File: src/rtl/trb_mem_arbiter_pkg.sv
// Shared types and sizing for the trace-memory arbiter: slot states and the
// default trace RAM geometry.
package trb_mem_arbiter_pkg;

    localparam int TRB_WIDTH          = 16;
    localparam int TRB_ADDR_WIDTH     = 8;
    localparam int TRB_MEM_RD_LATENCY = 1;

    // One-hot encoding keeps each state decode a single flop.
    typedef enum logic [4:0] {
        IDLE = 5'b00001,
        PRE  = 5'b00010,
        RD   = 5'b00100,
        WR   = 5'b01000,
        HOST = 5'b10000
    } arb_state_t;

endpackage

File: src/rtl/trb_mem_arbiter.sv
// Time-slot scheduler for the single-port trace RAM: runs Logger read/write
// rounds (PRE, RD, WR) and inserts a host slot between rounds on request.
module trb_mem_arbiter
    import trb_mem_arbiter_pkg::*;
#(
    parameter int DATA_WIDTH = TRB_WIDTH,
    parameter int ADDR_WIDTH = TRB_ADDR_WIDTH
) (
    input  logic                  CLK_I,
    input  logic                  RST_I,
    input  logic                  ENABLE_I,
    output logic                  RW_TURN_O,
    output logic                  WRITE_ALLOW_O,
    output logic                  READ_ALLOW_O,
    input  logic                  LOG_WRITE_I,
    input  logic [ADDR_WIDTH-1:0] LOG_WPTR_I,
    input  logic [DATA_WIDTH-1:0] LOG_WDATA_I,
    input  logic [ADDR_WIDTH-1:0] LOG_RPTR_I,
    output logic [DATA_WIDTH-1:0] LOG_RDATA_O,
    input  logic                  HOST_REQ_I,
    input  logic                  HOST_WE_I,
    input  logic [ADDR_WIDTH-1:0] HOST_ADDR_I,
    input  logic [DATA_WIDTH-1:0] HOST_WDATA_I,
    output logic                  HOST_GNT_O,
    output logic                  HOST_RVALID_O,
    output logic [DATA_WIDTH-1:0] HOST_RDATA_O,
    output logic                  MEM_EN_O,
    output logic                  MEM_WE_O,
    output logic [ADDR_WIDTH-1:0] MEM_ADDR_O,
    output logic [DATA_WIDTH-1:0] MEM_WDATA_O,
    input  logic [DATA_WIDTH-1:0] MEM_RDATA_I
);

    arb_state_t r_state;
    arb_state_t w_state_nxt;

    logic                  w_gnt;
    logic                  w_mem_en;
    logic                  w_mem_we;
    logic [ADDR_WIDTH-1:0] w_mem_addr;
    logic [DATA_WIDTH-1:0] w_mem_wdata;
    logic                  w_host_rd;

    logic                  r_rd_vld_p0;
    logic                  r_rd_vld_p1;
    logic [DATA_WIDTH-1:0] r_host_rdata_p1;

    always_ff @(posedge CLK_I or posedge RST_I) begin
        if (RST_I) begin
            r_state <= IDLE;
        end else begin
            r_state <= w_state_nxt;
        end
    end

    always_comb begin
        w_state_nxt   = r_state;
        w_gnt         = 1'b0;
        w_mem_en      = 1'b0;
        w_mem_we      = 1'b0;
        w_mem_addr    = '0;
        w_mem_wdata   = '0;
        RW_TURN_O     = 1'b0;
        WRITE_ALLOW_O = 1'b0;
        READ_ALLOW_O  = 1'b0;
        LOG_RDATA_O   = '0;
        unique case (r_state)
            IDLE: begin
                // Host-only mode serves a request every cycle; the reset
                // gate keeps the grant quiet while RST_I is still high.
                if (HOST_REQ_I && !RST_I) begin
                    w_gnt       = 1'b1;
                    w_mem_en    = 1'b1;
                    w_mem_we    = HOST_WE_I;
                    w_mem_addr  = HOST_ADDR_I;
                    w_mem_wdata = HOST_WDATA_I;
                end
                w_state_nxt = ENABLE_I ? PRE : IDLE;
            end
            PRE: begin
                w_mem_en    = 1'b1;
                w_mem_addr  = LOG_RPTR_I;
                w_state_nxt = RD;
            end
            RD: begin
                READ_ALLOW_O = 1'b1;
                LOG_RDATA_O  = MEM_RDATA_I;
                w_state_nxt  = WR;
            end
            WR: begin
                RW_TURN_O     = 1'b1;
                WRITE_ALLOW_O = 1'b1;
                w_mem_en      = LOG_WRITE_I;
                w_mem_we      = LOG_WRITE_I;
                w_mem_addr    = LOG_WPTR_I;
                w_mem_wdata   = LOG_WDATA_I;
                if (!ENABLE_I) begin
                    w_state_nxt = IDLE;
                end else if (HOST_REQ_I) begin
                    w_state_nxt = HOST;
                end else begin
                    w_state_nxt = PRE;
                end
            end
            HOST: begin
                w_gnt       = 1'b1;
                w_mem_en    = 1'b1;
                w_mem_we    = HOST_WE_I;
                w_mem_addr  = HOST_ADDR_I;
                w_mem_wdata = HOST_WDATA_I;
                w_state_nxt = ENABLE_I ? PRE : IDLE;
            end
            default: begin
                w_state_nxt = IDLE;
            end
        endcase
    end

    assign HOST_GNT_O  = w_gnt;
    assign MEM_EN_O    = w_mem_en;
    assign MEM_WE_O    = w_mem_we;
    assign MEM_ADDR_O  = w_mem_addr;
    assign MEM_WDATA_O = w_mem_wdata;

    assign w_host_rd = w_gnt & ~w_mem_we;

    // Stage p0: RAM is returning the granted word this cycle.
    always_ff @(posedge CLK_I or posedge RST_I) begin
        if (RST_I) begin
            r_rd_vld_p0 <= 1'b0;
            r_rd_vld_p1 <= 1'b0;
        end else begin
            r_rd_vld_p0 <= w_host_rd;
            r_rd_vld_p1 <= r_rd_vld_p0;
        end
    end

    // Stage p1: captured word is presented alongside RVALID and held.
    always_ff @(posedge CLK_I or posedge RST_I) begin
        if (RST_I) begin
            r_host_rdata_p1 <= '0;
        end else if (r_rd_vld_p0) begin
            r_host_rdata_p1 <= MEM_RDATA_I;
        end
    end

    assign HOST_RVALID_O = r_rd_vld_p1;
    assign HOST_RDATA_O  = r_host_rdata_p1;

endmodule

File: config.mk
export PLATFORM = ihp-sg13g2
export DESIGN_NAME = trb_mem_arbiter
export DESIGN_NICKNAME = d
export VERILOG_FILES = /design/src/rtl/trb_mem_arbiter_pkg.sv /design/src/rtl/trb_mem_arbiter.sv
export SDC_FILE = /design/constraint.sdc
export NUM_CORES = 1
export LEC_CHECK = 0
export BUFFER_PORTS_ARGS = -buffer_cell sg13g2_buf_2
export CAP_MARGIN = 20
export CORE_MARGIN = 25
export CORE_UTILIZATION = 41
export CTS_CLUSTER_DIAMETER = 50
export CTS_CLUSTER_SIZE = 7
export DETAILED_ROUTE_END_ITERATION = 16
export PLACE_DENSITY = 0.82
export SLEW_MARGIN = 0
export SYNTH_ARGS = -nofsm -noshare
export SYNTH_HDL_FRONTEND = slang
export SYNTH_SLANG_ARGS = --single-unit
File: constraint.sdc
create_clock -name CLK_I -period 1.3 [get_ports CLK_I]
set_clock_uncertainty 0.05 [all_clocks]
set_input_delay 0.065 -clock CLK_I [delete_from_list [all_inputs] [get_ports CLK_I]]
set_output_delay 0.065 -clock CLK_I [all_outputs]
set_load 0.1 [all_outputs]
==> key figures, run 1 <==
Synth
  – Synthesized flop and latch total: 23
  – Top-area cell type share of the netlist area: 42.98%
  – Syn avg cell area: 15.33 um^2
  – Top cells by area, synth: dfrbpq_1 43%, mux2_1 11%, o21ai_1 9.0%, inv_1 6.2%, and2_1 5.9%
  – Yosys cell types: 26
  – Post-Syn Instances: 171
  – Ys Warns: 1
  – Register area share after synthesis: 42.98%
  – Post-synth top area cell: dfrbpq_1
  – Mapped Nets: 249
  – Syn Std Cell Area: 0.002622 mm^2

Floorplan
  – Die height: 130.0 um
  – Starting Density: 43.79%
  – # IOs: 141
  – Die width: 130.0 um
  – Rows: 20

Timing
  – GRT repair_timing worst endpoint: MEM_ADDR_O[4]
  – WEP type: primary output

Clocking
  – Clk buf depth: 2
  – Clk sink count: 23
  – CTS Buf Count: 5
  – Htree depth: 2
  – Root Buffer: buf_4

Global routing
  – Largest net degree at the start of global routing: 9
  – Initial antenna violation count: 0

Placed design
  – Detailed Place HPWL: 9.676 mm
  – Placed cells: 324
  – Placed instance area: 0.004910 mm^2
  – GPL Wtd Cong: 0.6544
  – Port Buf Inserts: 140

Outcome
  – Error message: [ERROR DPL-0033] detailed placement checks failed during check placement.
  – Outcome: did not finish
  – Stop stage: global routing
-- logic make-up after synthesis --
kind of cell / synth area share, %
AND/OR/NAND/NOR: 20.07
flip-flops: 42.98
AO/OA/AOI/OAI: 13.21
multiplexers: 11.84
buffers and inverters: 11.90
-- timing repair --
action                     CTS
setup endpoints to repair   46
setup buffers               22
hold endpoints to repair     3
hold buffers                 3
resized for setup           39
pin swaps                   10
-- synth_stat cells, drive strengths merged --
cell,number
a21o,1
a22oi,9
and2,17
and3,2
buf,10
dfrbpq,23
inv,30
mux2,17
nand2,17
nand2b,1
nand4,1
nor2,3
nor2b,3
nor3,3
nor4,4
o21ai,26
or2,2
or3,1
or4,1
-- metrics by stage --
stage	setup slack (ns)	TNS [ns]	hold WS, ns
after detailed placement	-0.006994	-0.006994	0.1456
after CTS	-0.09825	-1.741	0.01476
after global placement	0.05554	0	0.1425
after floorplan	-0.2922	-6.787	0.07085
==> run 2, diff against run 1 <==
CORE_UTILIZATION = 30   (was 41)
CTS_CLUSTER_DIAMETER = unset   (was 50)
CTS_CLUSTER_SIZE = unset   (was 7)
PLACE_DENSITY = unset   (was 0.82)
PLACE_DENSITY_LB_ADDON = 0.15   (was unset)
==> key figures, run 2 <==
Outcome
  – Outcome: complete, but fails checks
  – Failing checks: negative setup slack

Global routing
  – Total track usage: 6.756%
  – Gr ovfl total: 0
  – First-pass GRT wire length: 14.56 mm
  – Largest net degree at the start of global routing: 9
  – Initial antenna violation count: 0
  – Vias in the first global route: 1,883

Floorplan
  – Core area: 0.008404 mm^2
  – Starting Density: 31.20% (-13 points)
  – Die height: 143.5 um (+10%)
  – Die width: 143.5 um (+10%)
  – Tap cells: 0
  – # IOs: 141 (unchanged)
  – Die area: 0.02059 mm^2
  – Rows: 24 (+20%)

Clocking
  – Clock transition at path regs: 0.05 ns
  – Skew-Pair Late Insertion Delay: 0.19 ns
  – Clk sink count: 23 (unchanged)
  – Clk buf depth: 2 (unchanged)
  – Htree depth: 2 (unchanged)
  – CTS Buf Count: 5 (unchanged)
  – CTS tree: built
  – Root Buffer: buf_4

Cells and area
  – Most frequent cells in the layout: 105 x buf_2, 30 x inv_1, 27 x buf_1, 27 x buf_16, 26 x o21ai_1
  – Commonest non-fill, non-tap cell in the layout: buf_2
  – Max FFs per register: 16
  – Ant. Diodes: 0
  – Fin nets: 433
  – Area grow syn2layout: 114.7%
  – Final non-filler cell total: 356
  – FILL cells: 398
  – Final Util: 66.97%
  – Share of layout cells above drive strength 1: 53.93%

Detailed routing
  – Metal2 WL: 5.218 mm
  – Metal4 wire length: 108 um
  – Drt first pass iters: 4
  – Starting DRT DRC Count: 57
  – Via/cell ratio: 4.907
  – Post-route ant nets: 0
  – Residual DRC: 0
  – Routed len/inst: 29.78 um
  – DR WL Metal3: 5.275 mm
  – WL final: 10.60 mm
  – Vias: 1,747

Critical path
  – Worst r2r path cells: 9
  – FF-to-FF End: r_state[0]$_DFF_PP1_
  – Critical Path AT: 1.31 ns
  – Crit end category: output pin
  – Worst r2r src: r_state[0]$_DFF_PP1_
  – Worst-path maximum fanout: 8
  – Worst path depth: 7
  – Critical-path cell list: nor2b_1 -> a22oi_1 -> or4_1 -> buf_2 -> buf_8 -> o21ai_1 -> buf_16
  – Setup crit start kind: register
  – Setup CP Type: reg -> out
  – Slowest CP cell: or4_1
  – Critical Path RT: 1.19 ns
  – Crit path max-delay family: buffers and inverters
  – R2r setup slk: 0.18 ns
  – Max incr delay on CP: 0.23 ns
  – Worst Path Buf+Inv: 3

Placed design
  – Port Buf Inserts: 140 (unchanged)
  – GPL Wtd Cong: 0.5777 (-12%)
  – Detailed Place HPWL: 8.972 mm (-7.3%)
  – Placed cells: 323 (-0.31%)
  – Pre-CTS setup slack: 0.01150 ns (+0.01850 ns)

Synth
  – Register area share after synthesis: 42.98% (unchanged)
  – Top-area cell type share of the netlist area: 42.98% (unchanged)
  – Top FF cell, synth: dfrbpq_1
  – Simple-gate share of the synthesized area: 20.07% (unchanged)
  – Post-synth top area cell: dfrbpq_1
  – Mapped Nets: 249 (unchanged)
  – Syn avg cell area: 15.33 um^2 (unchanged)
  – Top-count cell post-synth: inv_1
  – Top cells by count, synth: 30 x inv_1, 26 x o21ai_1, 23 x dfrbpq_1
  – Post-Syn Instances: 171 (unchanged)
  – Syn Std Cell Area: 0.002622 mm^2 (unchanged)
  – Yosys cell types: 26 (unchanged)
  – Xor/xnor share of the synthesized area: 0% (unchanged)
  – Largest family of logic cells by synthesized area: simple AND/OR/NAND/NOR gates
  – Synthesized flop and latch total: 23 (unchanged)
  – Compound-Gate Fraction of Synth Area: 13.21% (unchanged)
  – Post-synthesis mux area share: 11.84% (unchanged)
  – Ys Warns: 1 (unchanged)
  – Top cells by area, synth: dfrbpq_1 43%, mux2_1 11%, o21ai_1 9.0%, inv_1 6.2%, and2_1 5.9%

Timing
  – Setup violators final: 37
  – Slew at the pin closest to its max-slew limit: 0.2643 ns
  – Max-fanout violation count: 0
  – Max Clk Rate: 700.4 MHz
  – TNS Setup: -2.209 ns
  – Final Hold Viols: 0
  – RSZ-0062 raised after global routing: true
  – Min Clock Period, post-route: 1.428 ns
  – WHS: 0.01949 ns
  – Slew Limit Fails: 0
  – Slew headroom: 89.46%
  – Setup slack after layout: -0.1278 ns
  – Tcrit/Tclk final: 109.8%

Hold path
  – Hold crit path type: in -> reg
  – Hold Path Depth: 2
  – Worst hold endpoint: HOST_RDATA_O[0]$_DFFE_PP0P_
  – Hold_sp: MEM_RDATA_I[0]

Power
  – Lkg Pwr: 255.1 nW
  – Peak VDD IR: 6.641 mV
  – PwrDens: 814.4 mW/mm^2

Run
  – Max-cap viol count: 0
## run 2: cell counts after synthesis
Identical to the previous run, type by type.
## run 2: cells by family after synthesis
group	after synthesis
buffers and inverters	40
and+or+nand+nor	55
muxes	17
AOI/OAI and AO/OA	36
DFF	23
## run 2: power by group
part           total (mW)  switching (mW)  internal [mW]
clock network       0.317           0.156          0.161
logic                2.81            1.81          0.995
registers            1.46           0.110           1.35
## run 2: cell type report
class                           count  area, um^2  area share (%)
Clock buffer                        7       87.09           1.547
Sequential cell                    23        1136           20.18
Inverter                           30       176.0           3.127
Timing Repair Buffer              187        3008           53.45
Multi-Input combinational cell    108        1216           21.60
Clock inverter                      1       5.443         0.09671
## run 2: worst max path at each step
stage,start,to,slack [ns]
6_report,r_state[0]$_DFF_PP1_,MEM_ADDR_O[2],-0.13
5_1_grt,r_state[0]$_DFF_PP1_,MEM_ADDR_O[0],-0.18
4_1_cts,r_state[0]$_DFF_PP1_,MEM_WDATA_O[4],-0.11
3_5_place_dp,r_state[0]$_DFF_PP1_,MEM_WDATA_O[4],0.01
3_3_place_gp,r_state[0]$_DFF_PP1_,MEM_WDATA_O[4],0.03
2_1_floorplan,r_state[4]$_DFF_PP0_,MEM_WDATA_O[10],-0.29
## run 2: routing by layer
layer / part of all wire (%) / track usage [%]
Metal5: 0 / 0
Metal4: 1.0 / 0
Metal3: 50 / 12.14
Metal2: 49 / 15.19
## run 2: per-stage QoR
stage | area [um^2] | power [mW]
floorplan | 2743 | 3.240
global placement | 4912 | 4.087
detailed placement | 4912 | 4.101
CTS | 5287 | 4.489
global route | 5628 | 4.743
finish | 5628 | 4.584
## run 2: timing repair
action / in CTS / in global routing
pin swaps: 10 / 21
setup buffers: 9 / 13
gates resized for setup: 32 / 37
endpoints found under the setup margin: 45 / 46
hold buffers: 3 / 0
endpoints found under the hold margin: 3 / 0
Note: power is estimated with default switching activity, not from simulation.
==> run 3, diff against run 2 <==
--- a/config.mk
+++ b/config.mk
@@ -7,3 +7,3 @@
 export LEC_CHECK = 0
-export BUFFER_PORTS_ARGS = -buffer_cell sg13g2_buf_2
+export BUFFER_PORTS_ARGS = -buffer_cell sg13g2_buf_4
 export CAP_MARGIN = 20
@@ -12,3 +12,3 @@
 export DETAILED_ROUTE_END_ITERATION = 16
-export PLACE_DENSITY_LB_ADDON = 0.15
+export PLACE_DENSITY = 0.63
 export SLEW_MARGIN = 0
--- a/constraint.sdc
+++ b/constraint.sdc
@@ -4,2 +4,2 @@
 set_output_delay 0.065 -clock CLK_I [all_outputs]
-set_load 0.1 [all_outputs]
+set_load 0.05 [all_outputs]
==> key figures, run 3 (synthesized netlist as in run 2, its figures left out) <==
Outcome
  – Outcome: finished, final reports clean

Timing
  – Final Hold Viols: 0 (unchanged)
  – Slew Limit Fails: 0 (unchanged)
  – Max Clk Rate: 772.6 MHz (+10%)
  – Setup violators final: 0 (-100%)
  – Slew headroom: 90.70% (+1.2 points)
  – RSZ-0062 raised after global routing: true
  – Slew at the pin closest to its max-slew limit: 0.2331 ns (-0.03112 ns)
  – Max-fanout violation count: 0 (unchanged)
  – Tcrit/Tclk final: 99.56% (-10 points)
  – Min Clock Period, post-route: 1.294 ns (-0.1335 ns)

Global routing
  – Metal2 Resource Use GR: 13.10% (-2.1 points)
  – Metal3 usage: 13.43% (+1.3 points)
  – Total track usage: 6.671% (-0.085 points)
  – Initial antenna violation count: 0 (unchanged)
  – Vias in the first global route: 1,846 (-2.0%)
  – Largest net degree at the start of global routing: 9 (unchanged)
  – Gr ovfl total: 0 (unchanged)
  – First-pass GRT wire length: 14.21 mm (-2.4%)
  – Gr busiest metal: Metal3
  – Grt Metal4 use: 0% (unchanged)

Power
  – Peak VDD IR: 7.097 mV (+6.9%)
  – PwrDens: 696.5 mW/mm^2 (-14%)
  – Lkg Pwr: 259.7 nW (+1.8%)

Detailed routing
  – Vias: 1,625 (-7.0%)
  – Post-route ant nets: 0 (unchanged)
  – Residual DRC: 0 (unchanged)
  – Drt first pass iters: 4 (unchanged)
  – Via/cell ratio: 4.779 (-2.6%)
  – WL final: 10.07 mm (-5.0%)
  – Routed len/inst: 29.61 um (-0.56%)
  – Starting DRT DRC Count: 68 (+19%)

Floorplan
  – Die area: 0.02059 mm^2 (unchanged)
  – Core area: 0.008404 mm^2 (unchanged)
  – Die width: 143.5 um (unchanged)
  – Rows: 24 (unchanged)
  – Tap cells: 0 (unchanged)
  – # IOs: 141 (unchanged)
  – Starting Density: 31.20% (unchanged)
  – Die height: 143.5 um (unchanged)

Clocking
  – Root Buffer: buf_4
  – Skew-Pair Late Insertion Delay: 0.19 ns (about the same)
  – CTS Buf Count: 5 (unchanged)
  – Clk sink count: 23 (unchanged)
  – Clk buf depth: 2 (unchanged)
  – Htree depth: 2 (unchanged)
  – Clock transition at path regs: 0.04 ns (about the same)
  – CTS tree: built

Critical path
  – Critical Path AT: 1.18 ns (-0.13 ns)
  – Critical Path RT: 1.19 ns (about the same)
  – Setup CP Type: reg -> out
  – Crit end category: output pin
  – Setup crit start kind: register
  – Worst-path maximum fanout: 6 (-2)

Placed design
  – Detailed Place HPWL: 8.813 mm (-1.8%)
  – Placed instance area: 0.004685 mm^2 (-4.6%)
  – GPL Wtd Cong: 0.6363 (+10%)
  – Port Buf Inserts: 140 (unchanged)

Cells and area
  – FILL cells: 429 (+7.8%)
  – Most frequent cells in the layout: 129 x buf_4, 30 x inv_1, 26 x o21ai_1
  – Fin nets: 419 (-3.2%)
  – Final Util: 62.52% (-4.4 points)
  – Ant. Diodes: 0 (unchanged)
  – Area grow syn2layout: 100.4%
  – Max FFs per register: 16 (unchanged)
  – Commonest non-fill, non-tap cell in the layout: buf_4
  – Share of layout cells above drive strength 1: 50.29% (-3.6 points)
  – Design area: 0.005255 mm^2 (-6.6%)

Hold path
  – Hold crit path type: in -> reg

Run
  – Max-cap viol count: 0 (unchanged)
-- run 3: cell count changes in the layout (fill, tap and decap cells not counted), sizes merged --
cell | previous run | this run
buf | 191 | 175
-- run 3: layer usage --
metal / wire [um] / part of all wire, % / up-vias
Metal5: 0 / 0 / -
Metal2: 4173 / 41 / 697
Metal4: 35 / 0.35 / 0
Metal1: - / - / 920
Metal3: 5861 / 58 / 8
-- run 3: layout make-up --
cell class                      count  area (um^2)  share of cell area (%)
Clock inverter                      1        5.443                  0.1036
Multi-Input combinational cell    108         1188                   22.62
Clock buffer                        5        72.58                   1.381
Sequential cell                    23         1132                   21.55
Inverter                           30        176.0                   3.349
Timing Repair Buffer              173         2680                   51.00
-- run 3: final timing paths --
check | from | endpoint | slack [ns] | cells past startpoint
worst max-delay path | r_state[0]$_DFF_PP1_ | MEM_ADDR_O[7] | 0.006 | 7
worst min-delay path | MEM_RDATA_I[14] | HOST_RDATA_O[14]$_DFFE_PP0P_ | 0.02 | 2
worst max register to register | r_state[0]$_DFF_PP1_ | r_state[0]$_DFF_PP1_ | 0.26 | 7
worst min register to register | HOST_RDATA_O[5]$_DFFE_PP0P_ | HOST_RDATA_O[5]$_DFFE_PP0P_ | 0.27 | 1
max in group asynchronous | RST_I | HOST_RDATA_O[2]$_DFFE_PP0P_ | 0.76 | 3
min in group asynchronous | RST_I | r_state[2]$_DFF_PP0_ | 0.17 | 2
-- run 3: power breakdown --
part	switching [mW]	internal, mW
clock	0.152	0.144
combinational	1.04	0.859
sequential	0.118	1.35
-- run 3: through the flow --
stage          hold WS (ns)  std cells  TNS (ns)  worst slack [ns]  power, mW
2_1_floorplan       0.07085        171         0          0.007832      2.465
3_3_place_gp         0.1506        321         0            0.1126      3.211
3_5_place_dp         0.1517        321         0           0.01745      3.218
4_1_cts             0.01040        338   -0.3563          -0.03486      3.637
5_1_grt            0.005665        340    -2.855           -0.1204      3.835
6_report            0.01733        340         0          0.005731      3.660
-- run 3: worst max-delay path: stages (launching register included) --
cell      delay (ns)
dfrbpq_2        0.22
buf_1           0.08
nand2b_1        0.10
nor4_2          0.15
buf_2           0.16
a22oi_1         0.08
o21ai_1         0.06
buf_4           0.15
-- run 3: repair_timing --
item	in CTS	in global routing
gates resized for setup	21	26
setup endpoints to repair	40	43
hold buffers	3	0
setup buffers	8	2
pin swaps	6	26
hold endpoints to repair	3	0
